`src/rtl/sw_req_tx.sv`:
```
// Transmit side of the switch-instance access path: decodes one host request, issues a
// one-hot select and, for reads, waits for ack or timeout. Optional error counter: SW_REQ_TX_ERR_CNT_EN.
module sw_req_tx #(
  parameter int NUM_SW_INST    = 5,
  parameter int W_WIDTH        = 8,
  parameter int A_WIDTH        = 8,
  parameter int OFFS_WIDTH     = 4,
  parameter int TIMEOUT_CYCLES = 16
) (
  input  logic                   clk,
  input  logic                   rst,
  input  logic                   req_valid,
  output logic                   req_ready,
  input  logic                   req_wr,
  input  logic [A_WIDTH-1:0]     req_addr,
  input  logic [W_WIDTH-1:0]     req_wdata,
  input  logic [NUM_SW_INST-1:0] sw_busy,
  input  logic [NUM_SW_INST-1:0] ack,
`ifdef SW_REQ_TX_ERR_CNT_EN
  input  logic                   err_cnt_clr,
  output logic [7:0]             err_cnt,
`endif
  output logic [NUM_SW_INST-1:0] sel_en,
  output logic                   wr_en,
  output logic [OFFS_WIDTH-1:0]  addr_out,
  output logic [W_WIDTH-1:0]     wr_data_out,
  output logic                   done,
  output logic                   err
);

  localparam int IDX_WIDTH = A_WIDTH - OFFS_WIDTH;
  localparam logic [7:0] CNT_LAST = 8'(TIMEOUT_CYCLES - 1);

  typedef enum logic [2:0] {
    S_IDLE,
    S_CHECK,
    S_WAIT_FREE,
    S_ISSUE,
    S_WAIT_ACK
  } state_e;

  state_e                 state_q, state_d;
  logic                   wr_q, wr_d;
  logic [IDX_WIDTH-1:0]   idx_q, idx_d;
  logic [OFFS_WIDTH-1:0]  offs_q, offs_d;
  logic [W_WIDTH-1:0]     wdata_q, wdata_d;
  logic [7:0]             cnt_q, cnt_d;

  logic                   req_ready_q, req_ready_d;
  logic [NUM_SW_INST-1:0] sel_en_q, sel_en_d;
  logic                   wr_en_q, wr_en_d;
  logic [OFFS_WIDTH-1:0]  addr_out_q, addr_out_d;
  logic [W_WIDTH-1:0]     wr_data_out_q, wr_data_out_d;
  logic                   done_q, done_d;
  logic                   err_q, err_d;

  logic [NUM_SW_INST-1:0] inst_oh;
  logic                   busy_hit;
  logic                   ack_hit;

  // An all-zero decode means the index names no instance (decode miss).
  always_comb begin
    inst_oh = '0;
    for (int i = 0; i < NUM_SW_INST; i++) begin
      inst_oh[i] = (idx_q == IDX_WIDTH'(i));
    end
  end

  assign busy_hit = |(sw_busy & inst_oh);
  assign ack_hit  = |(ack & inst_oh);

  // NOTE: every signal written here gets a default first, so no path leaves one unassigned and no latch is inferred.
  always_comb begin
    state_d       = state_q;
    wr_d          = wr_q;
    idx_d         = idx_q;
    offs_d        = offs_q;
    wdata_d       = wdata_q;
    cnt_d         = cnt_q;
    sel_en_d      = '0;
    wr_en_d       = 1'b0;
    addr_out_d    = addr_out_q;
    wr_data_out_d = wr_data_out_q;
    done_d        = 1'b0;
    err_d         = 1'b0;

    unique case (state_q)
      S_IDLE: begin
        if (req_valid) begin
          wr_d    = req_wr;
          idx_d   = req_addr[A_WIDTH-1:OFFS_WIDTH];
          offs_d  = req_addr[OFFS_WIDTH-1:0];
          wdata_d = req_wdata;
          state_d = S_CHECK;
        end
      end
      S_CHECK: begin
        if (inst_oh == '0) begin
          err_d   = 1'b1;
          state_d = S_IDLE;
        end else if (busy_hit) begin
          cnt_d   = '0;
          state_d = S_WAIT_FREE;
        end else begin
          state_d = S_ISSUE;
        end
      end
      S_WAIT_FREE: begin
        if (!busy_hit) begin
          state_d = S_ISSUE;
        end else if (cnt_q == CNT_LAST) begin
          err_d   = 1'b1;
          state_d = S_IDLE;
        end else begin
          cnt_d = cnt_q + 8'd1;
        end
      end
      S_ISSUE: begin
        sel_en_d      = inst_oh;
        wr_en_d       = wr_q;
        addr_out_d    = offs_q;
        wr_data_out_d = wr_q ? wdata_q : '0;
        if (wr_q) begin
          done_d  = 1'b1;
          state_d = S_IDLE;
        end else begin
          cnt_d   = '0;
          state_d = S_WAIT_ACK;
        end
      end
      S_WAIT_ACK: begin
        // Ack is tested before the timeout so a same-cycle ack still completes cleanly.
        if (ack_hit) begin
          done_d  = 1'b1;
          state_d = S_IDLE;
        end else if (cnt_q == CNT_LAST) begin
          err_d   = 1'b1;
          state_d = S_IDLE;
        end else begin
          cnt_d = cnt_q + 8'd1;
        end
      end
      default: state_d = S_IDLE;
    endcase

    req_ready_d = (state_d == S_IDLE);
  end

  // NOTE: sequential state uses non-blocking assignments so every flop samples pre-edge values.
  always_ff @(posedge clk or posedge rst) begin
    if (rst) begin
      state_q       <= S_IDLE;
      wr_q          <= 1'b0;
      idx_q         <= '0;
      offs_q        <= '0;
      wdata_q       <= '0;
      cnt_q         <= '0;
      req_ready_q   <= 1'b1;
      sel_en_q      <= '0;
      wr_en_q       <= 1'b0;
      addr_out_q    <= '0;
      wr_data_out_q <= '0;
      done_q        <= 1'b0;
      err_q         <= 1'b0;
    end else begin
      state_q       <= state_d;
      wr_q          <= wr_d;
      idx_q         <= idx_d;
      offs_q        <= offs_d;
      wdata_q       <= wdata_d;
      cnt_q         <= cnt_d;
      req_ready_q   <= req_ready_d;
      sel_en_q      <= sel_en_d;
      wr_en_q       <= wr_en_d;
      addr_out_q    <= addr_out_d;
      wr_data_out_q <= wr_data_out_d;
      done_q        <= done_d;
      err_q         <= err_d;
    end
  end

  assign req_ready   = req_ready_q;
  assign sel_en      = sel_en_q;
  assign wr_en       = wr_en_q;
  assign addr_out    = addr_out_q;
  assign wr_data_out = wr_data_out_q;
  assign done        = done_q;
  assign err         = err_q;

`ifdef SW_REQ_TX_ERR_CNT_EN
  logic [7:0] err_cnt_q, err_cnt_d;

  // Clear takes priority over a same-cycle error; the count saturates at 255.
  always_comb begin
    err_cnt_d = err_cnt_q;
    if (err_cnt_clr) begin
      err_cnt_d = '0;
    end else if (err_d && (err_cnt_q != 8'hFF)) begin
      err_cnt_d = err_cnt_q + 8'd1;
    end
  end

  always_ff @(posedge clk or posedge rst) begin
    if (rst) begin
      err_cnt_q <= '0;
    end else begin
      err_cnt_q <= err_cnt_d;
    end
  end

  assign err_cnt = err_cnt_q;
`endif

endmodule

```
`config.mk`:
```
export PLATFORM = ihp-sg13g2
export DESIGN_NAME = sw_req_tx
export DESIGN_NICKNAME = d
export VERILOG_FILES = /design/src/rtl/sw_req_tx.sv
export SDC_FILE = /design/constraint.sdc
export NUM_CORES = 1
export LEC_CHECK = 0
export BUFFER_PORTS_ARGS = -buffer_cell sg13g2_buf_2
export CAP_MARGIN = 10
export CORE_MARGIN = 17
export CORE_UTILIZATION = 49
export DETAILED_ROUTE_END_ITERATION = 10
export GPL_ROUTABILITY_DRIVEN = 0
export PLACE_DENSITY = 0.77
export SLEW_MARGIN = 20
export SYNTH_ARGS = -nofsm -noshare
export SYNTH_HDL_FRONTEND = slang
export SYNTH_SLANG_ARGS = --single-unit
export TNS_END_PERCENT = 10
```
`constraint.sdc`:
```
create_clock -name clk -period 1.45 [get_ports clk]
set_clock_uncertainty 0.15 [all_clocks]
set_input_delay 0.0725 -clock clk [delete_from_list [all_inputs] [get_ports clk]]
set_output_delay 0.0725 -clock clk [all_outputs]
set_load 0.02 [all_outputs]
```
; ---- After elaboration in Yosys (flattened, before gate mapping)
; Cells that the tools add are included.
[word_totals]
ff_bits = 49
inputBits = 30
output_inout_bits = 21
word_cells = 65
[op_classes]
n_addsub = 1
eq_ne = 14
mux = 26
n_bitwise = 2
n_reduce_logical = 9
[op_table]
columns = cell, n
row1 = $mux W8, 7
row2 = $pmux W8 S4, 1
row3 = $mux W3, 5
row4 = $pmux W3 S5, 1
row5 = $and A5 B5 Y5, 2
row6 = $ne A2 B2 Y1 const B, 5
row7 = $reduce_or A5 Y1, 2
row8 = $add A8 B1 Y8 const B, 1
row9 = $eq A4 B2 Y1 const B, 2
row10 = $eq A8 B4 Y1 const B, 1
row11 = $mux W1, 8
row12 = $eq A3 B2 Y1 const B, 2
row13 = $logic_not A3 Y1, 2
row14 = $reduce_and A6 Y1, 1
row15 = $logic_not A5 Y1, 1
row16 = $mux W5, 1
row17 = $eq A4 B1 Y1 const B, 1
row18 = $eq A4 B3 Y1 const B, 1
row19 = $logic_not A4 Y1, 1
row20 = $reduce_bool A4 Y1, 1
row21 = $eq A3 B1 Y1 const B, 1
row22 = $eq A3 B3 Y1 const B, 1
row23 = $pmux W1 S3, 1
row24 = $mux W2, 1
row25 = other kinds (2), 2

; ---- Longest topological paths before layout
; Gate-level depths: netlist (run 1).
[depth]
word_depth = 7
ltp_mapped = 9
mapped_depth_nobuf = 6

; ---- Worst setup path before layout (run 1)
; Ideal clock, no wire load.
[synth_timing]
kind = reg2reg
start = reg idx_q[1]
end = reg cnt_q[5]
setup_time_ns = 0.121
t_arrival_ns = 1.100
required_ns = 1.179
path_slack_ns = 0.080
stages_incl_launch_ff = 8
n_path_buf = 1
period_less_slack_ns = 1.370
cell_sequence = dfrbpq_1 > buf_16 > mux2_1 > a21o_1 > a221oi_1 > o21ai_1 > or3_1 > nand3_1
[synth_between]
elab_chain_cells = 5
elab_cells_between_ends = 15
cone_classes = 8 x eq/ne / 2 x bitwise / 5 x reduce/logical
[synth_lines]
columns = element, line_no
row1 = "start, declared", 44  ; logic [IDX_WIDTH-1:0] idx_q, idx_d;
row2 = "start signal, assigned", 168  ; idx_q <= idx_d;
row3 = "$eq A4 B1 Y1, or another cell as far along", 65  ; inst_oh[i] = (idx_q == IDX_WIDTH'(i));
row4 = $and A5 B5 Y5 (on tied branches), "70, 69"
row5 = $reduce_or A5 Y1 (on tied branches), "70, 69"
row6 = $ne A2 B2 Y1 (no line), --
row7 = $reduce_and A6 Y1 (no line) *, --
row8 = "end signal, assigned", 171  ; cnt_q <= cnt_d;
row9 = "end, declared", 47  ; logic [7:0] cnt_q, cnt_d;
; Every way passes the cells marked *; elsewhere a longest branch is shown, timed or not.
; A chain may end at the register's enable or synchronous reset.

; ---- Worst setup path after layout (run 1)
[layout_timing]
start = reg idx_q[0]
end = reg cnt_q[4]
; The elaborated chain is that of the path after synthesis.

==> impl_metrics.env, run 1 <==
export IMPL_reg2reg_depth=8
export IMPL_required_ps=1410
export IMPL_endpoint_kind="flop"
export IMPL_cts_sinks=49
export IMPL_max_slew_worst_pin_slew_ps=238
export IMPL_crit_path_top_delay_cell="dfrbpq_2"
export IMPL_synth_common_cells="49 x dfrbpq_1, 25 x o21ai_1, 21 x mux2_1"
export IMPL_grt_ovfl_total=0
export IMPL_power_frac_seq_pct=58.1
export IMPL_regToRegEndpoint="cnt_q[4]"
export IMPL_min_period_ps=1390
export IMPL_pwr_share_comb_pct=30.8
export IMPL_min_from="wdata_q[7]"
export IMPL_hold_slack_ps=147
export IMPL_critPathLaunchType="flop"
export IMPL_layout_drive_gt1_share_pct=25.4
export IMPL_cts_tree="built"
export IMPL_yosys_register_bits=49
export IMPL_wl_per_cell_um=23.6
export IMPL_syn_area_um2=4210
export IMPL_post_synth_top_count_cell="dfrbpq_1"
export IMPL_path_class="reg -> reg"
export IMPL_final_hold_viol_count=0
export IMPL_final_cell_area_um2=5380
export IMPL_cp_max_fo=7
export IMPL_hold_class="reg -> reg"
export IMPL_htree_levels=3
export IMPL_grt_pass1_wl_mm=12.2
export IMPL_fp_dieW_um=127
export IMPL_instances_no_fill=335
export IMPL_finalWorstSetupSlack_ps=64.9
export IMPL_cts_buffers=9
export IMPL_core_area_um2=8360
export IMPL_multi_input_area_um2=1570
export IMPL_synth_seq_area_share_pct=57.1
export IMPL_antenna_found_initial=0
export IMPL_p_int_mw=3.51
export IMPL_p_per_area_nw_per_um2=882
export IMPL_drv_fanout=0
export IMPL_wl_mm=7.90
export IMPL_cp_data_arrival_time_ps=1340
export IMPL_synth_top_area_share_pct=57.1
export IMPL_drt_initial_drc_count=115
export IMPL_r2r_slack_ps=60
export IMPL_fin_nets=360
export IMPL_grt_usage_pct=6.92
export IMPL_grt_start_max_net_pins=9
export IMPL_synth_net_count=246
export IMPL_synth_warnings=1
export IMPL_syn_to_final_growth_pct=27.9
export IMPL_clk_latency_ps=230
export IMPL_peakVddDrop_uv=5470
export IMPL_die_area_um2=16000
export IMPL_slew_headroom_pct=90.5
export IMPL_start_util_pct=50.3
export IMPL_p_switching_mw=1.23
export IMPL_post_route_period_util_pct=95.5
export IMPL_slew_viol_final=0
export IMPL_yosysTopAreaCell="dfrbpq_1"
export IMPL_hpwlAfterDp_mm=5.70
export IMPL_reg2reg_from="idx_q[0]"
export IMPL_die_height_um=127
export IMPL_clockBufferDepth=2
export IMPL_viasPerCell=5.74
export IMPL_rsz0062_at_grt="yes"
export IMPL_port_buffers=50
export IMPL_register_area_um2=2400
export IMPL_critical_path_cell_chain="buf_2 -> and3_1 -> a21o_1 -> a221oi_1 -> o21ai_1 -> buf_8 -> o21ai_1 -> nand2b_1"
export IMPL_whs_path_depth=2
export IMPL_place_inst=291
export IMPL_min_to="wr_data_out[7]"
export IMPL_via_count=1924
export IMPL_fin_setup_tns_ps=0
export IMPL_synth_top_cells_by_area="dfrbpq_1 57%, mux2_1 9.1%, o21ai_1 5.4%"
export IMPL_pre_cts_slack_ps=-34.7
export IMPL_synth_ff_type="dfrbpq_1"
export IMPL_clkTransAtPathRegs_ps=50
export IMPL_drt_pass1_iter_count=4
export IMPL_io_pins=51
export IMPL_antenna_cells=0
export IMPL_cpPeakStageDelay_ps=220
export IMPL_syn_avg_cell_area_um2=19.5
export IMPL_status="complete, no violations"
export IMPL_p_leak_nw=224
export IMPL_yosysUniqueCellTypes=35
export IMPL_max_freq_mhz=722
export IMPL_finalSetupViolCount=0
export IMPL_num_fill_cells=409
export IMPL_synth_cells=216
export IMPL_drc=0
export IMPL_switching_share_pct=26.0
export IMPL_path_common_cell="o21ai_1"
export IMPL_root_buffer="buf_4"
export IMPL_antenna_left=0
export IMPL_p_total_mw=4.74
export IMPL_finish_utilization_pct=64.3
export IMPL_crit_buf_inv=2
export IMPL_grt_pass1_vias=1913
export IMPL_well_tap_count=0
export IMPL_power_frac_clock_pct=11.2
export IMPL_placed_area_um2=4800
export IMPL_cp_top_family="compound AO/OA/AOI/OAI gates"
export IMPL_drv_cap=0
export IMPL_fp_row_count=24
[layout by cell type, fill, tap and decap left out, drive strengths merged, types with 4 or more instances in the layout]
cell	n
mux2	22
buf	106
a21oi	6
nand2	14
dlygate4sd3	19
nor2	7
nand4	5
nand2b	8
nand3b	6
nand3	19
or3	4
inv	23
o21ai	25
dfrbpq	49
[sequential cells by signal (all words and copies together), names as in the netlist]
register,count
addr_out,4
cnt_q,8
done,1
err,1
idx_q,4
offs_q,4
req_ready,1
sel_en,5
state_q,3
wdata_q,8
wr_data_out,8
wr_en,1
wr_q,1
[logic make-up after synthesis]
group / synth area share, %
simple gates: 18.2
flops: 57.1
compound gates: 8.36
buf+inv: 5.99
mux: 10.4
[area by class of cell]
class	count	share of cell area (%)
Clock buffer	9	2.43
Clock inverter	7	0.708
Inverter	16	1.62
Multi-Input combinational cell	138	29.3
Sequential cell	49	44.7
Timing Repair Buffer	116	21.3
[worst max path at each step]
stage                        start       end  cells after the start
after global routing      idx_q[0]  cnt_q[4]                      8
final                     idx_q[0]  cnt_q[4]                      8
after CTS                 idx_q[1]  cnt_q[6]                      8
after global placement    idx_q[0]  cnt_q[3]                      8
after floorplan           idx_q[1]  cnt_q[5]                      7
after detailed placement  idx_q[0]  cnt_q[2]                      7
[worst min-delay path, stage by stage, from the launching register on]
cell and delay (ps):
dfrbpq_1 180, nand3_1 40, o21ai_1 40
[power by group through the flow]
stage | Combinational, mW | Sequential [mW] | Clock [mW]
5_1_grt | 1.60 | 2.80 | 0.599
2_1_floorplan | 0.943 | 2.77 | 0
6_report | 1.46 | 2.75 | 0.529
3_5_place_dp | 1.34 | 2.77 | 0
3_3_place_gp | 1.30 | 2.75 | 0
4_1_cts | 1.38 | 2.75 | 0.545
[metal layers]
layer	global-route usage [%]	part of all wire (%)	wire (um)	vias up
Metal1	-	-	-	1036
Metal2	19.3	59	4700	853
Metal3	9.59	38	3030	35
Metal4	0	2.1	168	0
Metal5	0	0	0	-
[what timing repair did]
item / CTS / global route
pin swaps: 1 / 12
setup endpoints to repair: 8 / 9
cloned: 0 / 0
setup buffers: 0 / 9
hold buffers: 19 / 0
endpoints found under the hold margin: 20 / 0
gates resized for setup: 1 / 8
Note: power is estimated with default switching activity, not from simulation.
==> run 2: changes to the inputs <==
RECOVER_POWER = 50   (was not set)
==> run 2 against run 1 <==
Effect of this change:
- critical path depth unchanged
- via count up 0.16%
- wire length down 0.23%
- register-to-register slack about the same
- sequential cell count unchanged
- first-iteration DRC count down 23%
- non-clock buffer count unchanged
- final cell count unchanged
- maximum frequency about the same
- die area unchanged
- setup slack worse by 1.2 ps
- largest power group unchanged
==> impl_metrics.env, run 2 (same netlist as run 1, synthesis figures left out) <==
export IMPL_status="complete, no violations"
export IMPL_hpwlAfterDp_mm=5.70
export IMPL_slew_headroom_pct=90.4
export IMPL_rsz0062_at_grt="yes"
export IMPL_layout_drive_gt1_share_pct=17.6
export IMPL_fin_nets=360
export IMPL_p_per_area_nw_per_um2=883
export IMPL_antenna_left=0
export IMPL_post_route_period_util_pct=95.6
export IMPL_antenna_cells=0
export IMPL_grt_usage_pct=6.92
export IMPL_place_inst=291
export IMPL_grt_ovfl_total=0
export IMPL_via_count=1927
export IMPL_slew_viol_final=0
export IMPL_finish_utilization_pct=63.8
export IMPL_die_area_um2=16000
export IMPL_use_metal2_pct=19.3
export IMPL_use_metal4_pct=0
export IMPL_cp_max_fo=7
export IMPL_required_ps=1410
export IMPL_grt_pass1_vias=1913
export IMPL_peakVddDrop_uv=5840
export IMPL_cts_tree="built"
export IMPL_antenna_found_initial=0
export IMPL_path_class="reg -> reg"
export IMPL_finalSetupViolCount=0
export IMPL_num_fill_cells=426
export IMPL_min_period_ps=1390
export IMPL_drv_cap=0
export IMPL_cp_data_arrival_time_ps=1340
export IMPL_clk_latency_ps=230
export IMPL_htree_levels=3
export IMPL_p_leak_nw=222
export IMPL_final_common_cell="buf_1"
export IMPL_fp_row_count=24
export IMPL_root_buffer="buf_4"
export IMPL_port_buffers=50
export IMPL_max_freq_mhz=721
export IMPL_clkTransAtPathRegs_ps=50
export IMPL_grt_pass1_wl_mm=12.2
export IMPL_wl_mm=7.88
export IMPL_grt_start_max_net_pins=9
export IMPL_well_tap_count=0
export IMPL_drt_initial_drc_count=88
export IMPL_die_height_um=127
export IMPL_instances_no_fill=335
export IMPL_viasPerCell=5.75
export IMPL_critPathLaunchType="flop"
export IMPL_cts_sinks=49
export IMPL_max_slew_worst_pin_slew_ps=240
export IMPL_core_area_um2=8360
export IMPL_final_hold_viol_count=0
export IMPL_cts_buffers=9
export IMPL_clockBufferDepth=2
export IMPL_drc=0
export IMPL_start_util_pct=50.3
export IMPL_placed_area_um2=4800
export IMPL_grt_busiest_layer="Metal2"
export IMPL_wl_per_cell_um=23.5
export IMPL_grtUsagemetal3_pct=9.59
export IMPL_drv_fanout=0
export IMPL_fp_dieW_um=127
export IMPL_syn_to_final_growth_pct=26.7
export IMPL_final_cell_area_um2=5330
export IMPL_most_common_layout_cells="58 x buf_1, 47 x dfrbpq_1, 38 x buf_2, 25 x o21ai_1, 23 x inv_1"
export IMPL_io_pins=51
export IMPL_drt_pass1_iter_count=4
export IMPL_hold_class="reg -> reg"
export IMPL_endpoint_kind="flop"
export IMPL_p_total_mw=4.70
-- run 2: cell count changes in the layout (fill, tap and decap cells not counted) --
cell     before  now
nor2b_2       1    0
nor2b_1       1    2
buf_1        33   58
buf_2        63   38
-- run 2: routing by layer --
metal | vias to the layer above | wire length (um)
Metal5 | - | 0
Metal4 | 0 | 186
Metal3 | 33 | 3010
Metal2 | 856 | 4690
Metal1 | 1038 | -
-- run 2: repair_timing --
action,4_1_cts,5_1_grt
pin swaps,1,12
setup buffers,0,9
resized for setup,1,8
gates cloned,0,0
setup endpoints to repair,8,9
hold buffers,19,0
endpoints found under the hold margin,20,0
-- run 2: metrics by stage --
step	setup TNS, ps	hold slack [ps]	setup slack, ps
after floorplan	0	53.8	79.6
after global placement	0	114	24.9
after detailed placement	-197	117	-34.7
after CTS	0	141	2.82
after global routing	-67.7	157	-16.8
final	0	144	63.7
-- run 2: path summary, 6_finish.rpt --
check | end | from | slack (ps) | cells after the start
worst max-delay path | cnt_q[4] | idx_q[0] | 60 | 8
worst min-delay path | wr_data_out[7] | wdata_q[7] | 140 | 2
worst max register to register | cnt_q[4] | idx_q[0] | 60 | 8
worst min register to register | wr_data_out[7] | wdata_q[7] | 140 | 2
max in group asynchronous | wdata_q[6] | rst | 280 | 5
min in group asynchronous | wdata_q[0] | rst | 340 | 3
-- run 2: area by class of cell --
class,instances,area [um^2],share of cell area (%)
Clock inverter,7,38.1,0.715
Timing Repair Buffer,116,1100,20.6
Multi-Input combinational cell,138,1570,29.5
Sequential cell,49,2400,45.1
Inverter,16,87.1,1.63
Clock buffer,9,131,2.45
-- run 2: power breakdown --
group	internal, mW	switching [mW]
Sequential	2.53	0.225
Clock	0.243	0.287
Combinational	0.704	0.721
-- run 2: worst max-delay path: stages, from the launching register on --
cell and delay (ps):
dfrbpq_2 230, buf_2 90, nand3b_1 70, o21ai_1 70
a221oi_1 220, o21ai_1 130, buf_8 110, o21ai_1 90
nand2b_1 90
==> run 3: changes to the inputs <==
CAP_MARGIN = not set   (was 10)
CORE_UTILIZATION = 50   (was 49)
PLACE_DENSITY = 0.75   (was 0.77)
clock period = 1.6 ns   (was 1.45 ns; I/O delays follow)
==> run 3 against run 2 <==
Effect of this change:
- utilization up 1.6 points
- sequential share of layout area up 1.3 points
- cell area down 2.9%
- clock power down 8.3%
- first-iteration DRC count up 2.3%
- register-to-register slack better by 50 ps
- sequential power down 9.5%
- via count down 5.4%
- non-clock buffer count down 16
- critical path type unchanged
- critical endpoint is now cnt_q[3]
- highest routed layer unchanged
==> impl_metrics.env, run 3 (same netlist as run 1, synthesis figures left out) <==
export IMPL_fp_row_count=23
export IMPL_antenna_found_initial=0
export IMPL_p_leak_nw=202
export IMPL_cpPeakStageDelay_ps=240
export IMPL_fin_nets=344
export IMPL_fp_dieW_um=126
export IMPL_die_height_um=126
export IMPL_cp_max_fo=6
export IMPL_max_freq_mhz=674
export IMPL_viasPerCell=5.71
export IMPL_grt_start_max_net_pins=9
export IMPL_clk_latency_ps=230
export IMPL_critPathLaunchType="flop"
export IMPL_p_total_mw=4.15
export IMPL_grt_ovfl_total=0
export IMPL_post_cts_resized=0
export IMPL_drv_cap=0
export IMPL_clockBufferDepth=2
export IMPL_cts_tree="built"
export IMPL_crit_buf_inv=2
export IMPL_p_switching_mw=1.07
export IMPL_fin_setup_tns_ps=0
export IMPL_min_period_ps=1480
export IMPL_critical_path_cell_chain="buf_1 -> nand2_1 -> o21ai_1 -> a22oi_1 -> o21ai_1 -> buf_1 -> nand2_1 -> nand4_1"
export IMPL_regToRegEndpoint="cnt_q[3]"
export IMPL_antenna_left=0
export IMPL_cp_top_family="compound AO/OA/AOI/OAI gates"
export IMPL_final_hold_viol_count=0
export IMPL_drt_pass1_iter_count=4
export IMPL_peakVddDrop_uv=16200
export IMPL_hold_class="reg -> reg"
export IMPL_whs_path_depth=2
export IMPL_core_area_um2=7930
export IMPL_p_int_mw=3.08
export IMPL_finalSetupViolCount=0
export IMPL_grt_pass1_wl_mm=11.9
export IMPL_max_slew_worst_pin_slew_ps=456
export IMPL_post_route_period_util_pct=92.8
export IMPL_cp_data_arrival_time_ps=1450
export IMPL_grt_usage_pct=6.74
export IMPL_die_area_um2=15800
export IMPL_wl_mm=7.37
export IMPL_io_pins=51
export IMPL_pwr_share_comb_pct=28.3
export IMPL_htree_levels=3
export IMPL_crit_path_end="cnt_q[3]"
export IMPL_r2r_slack_ps=120
export IMPL_power_frac_seq_pct=59.9
export IMPL_rsz0062_at_grt="no"
export IMPL_root_buffer="buf_4"
export IMPL_required_ps=1560
export IMPL_power_frac_clock_pct=11.7
export IMPL_start_util_pct=53.1
export IMPL_setup_worst_path_start="idx_q[0]"
export IMPL_well_tap_count=0
export IMPL_cts_buffers=9
export IMPL_cp_num_cells=8
export IMPL_num_fill_cells=404
export IMPL_hpwlAfterDp_mm=5.57
export IMPL_slew_viol_final=0
export IMPL_drt_initial_drc_count=90
export IMPL_via_count=1823
export IMPL_status="complete, no violations"
export IMPL_cts_sinks=49
export IMPL_wl_per_cell_um=23.1
export IMPL_antenna_cells=0
export IMPL_grt_pass1_vias=1902
export IMPL_drv_fanout=0
export IMPL_path_class="reg -> reg"
export IMPL_most_common_layout_cells="49 x dfrbpq_1, 49 x buf_1, 31 x buf_2, 25 x o21ai_1, 23 x inv_1"
export IMPL_crit_path_top_delay_cell="dfrbpq_1"
export IMPL_layout_drive_gt1_share_pct=14.7
export IMPL_reg2reg_from="idx_q[0]"
export IMPL_slew_headroom_pct=81.8
export IMPL_switching_share_pct=25.8
export IMPL_endpoint_kind="flop"
export IMPL_port_buffers=50
export IMPL_reg2reg_depth=8
export IMPL_p_per_area_nw_per_um2=801
export IMPL_syn_to_final_growth_pct=23.1
export IMPL_drc=0
export IMPL_clkTransAtPathRegs_ps=50
## run 3: changes by cell type in the layout (fill, tap and decap cells not counted), sizes merged
| cell | previous run | this run |
|---|---|---|
| buf | 106 | 90 |
## run 3: layout make-up
| type | count | area (um^2) | area share, % |
|---|---|---|---|
| multi-input cells | 138 | 1550 | 30.0 |
| repair buffers | 100 | 971 | 18.7 |
| clock inverters | 7 | 38.1 | 0.736 |
| clock buffers | 9 | 131 | 2.52 |
| flip-flops and latches | 49 | 2400 | 46.4 |
| inverters | 16 | 87.1 | 1.68 |
## run 3: power groups by stage
stage / Clock (mW) / Sequential [mW] / Combinational, mW
after floorplan: 0 / 2.51 / 0.855
after global placement: 0 / 2.48 / 1.14
after detailed placement: 0 / 2.50 / 1.16
after CTS: 0.503 / 2.47 / 1.19
after global routing: 0.550 / 2.53 / 1.30
final: 0.486 / 2.49 / 1.18
## run 3: worst min-delay path, stage by stage (launching register included)
cell and delay [ps]:
dfrbpq_1 180, nand3_1 40, o21ai_1 40
## run 3: how the worst min path moves through the flow
stage | slack (ps) | endpoint | startpoint
2_1_floorplan | 60 | idx_q[0] | req_addr[4]
3_3_place_gp | 120 | wr_data_out[6] | wdata_q[6]
3_5_place_dp | 120 | wdata_q[3] | req_wdata[3]
4_1_cts | 140 | wr_data_out[5] | wdata_q[5]
5_1_grt | 160 | wr_data_out[5] | wdata_q[5]
6_report | 140 | wr_data_out[0] | wdata_q[0]
## run 3: layer usage
layer | part of all wire, % | track usage (%) | vias to the layer above | routed length, um
Metal3 | 41 | 9.88 | 22 | 3010
Metal4 | 2.0 | 0 | 0 | 148
Metal5 | 0 | 0 | - | 0
Metal2 | 57 | 18.1 | 806 | 4220
Metal1 | - | - | 995 | -
## run 3: repair_timing
action | CTS | global route
hold buffers | 19 | 0
setup endpoints to repair | 0 | 6
hold endpoints to repair | 21 | 0
setup buffers | 0 | 1
## run 3: metrics by stage
step	instance area [um^2]	worst slack, ps	hold slack [ps]	util, %	instances
3_3_place_gp	4720	85.6	123	59.6	283
6_report	5180	116	141	65.3	319
2_1_floorplan	4210	230	61.3	-	216
4_1_cts	5200	12.2	138	65.6	318
3_5_place_dp	4720	33.4	123	59.6	283
5_1_grt	5180	3.75	162	65.3	319
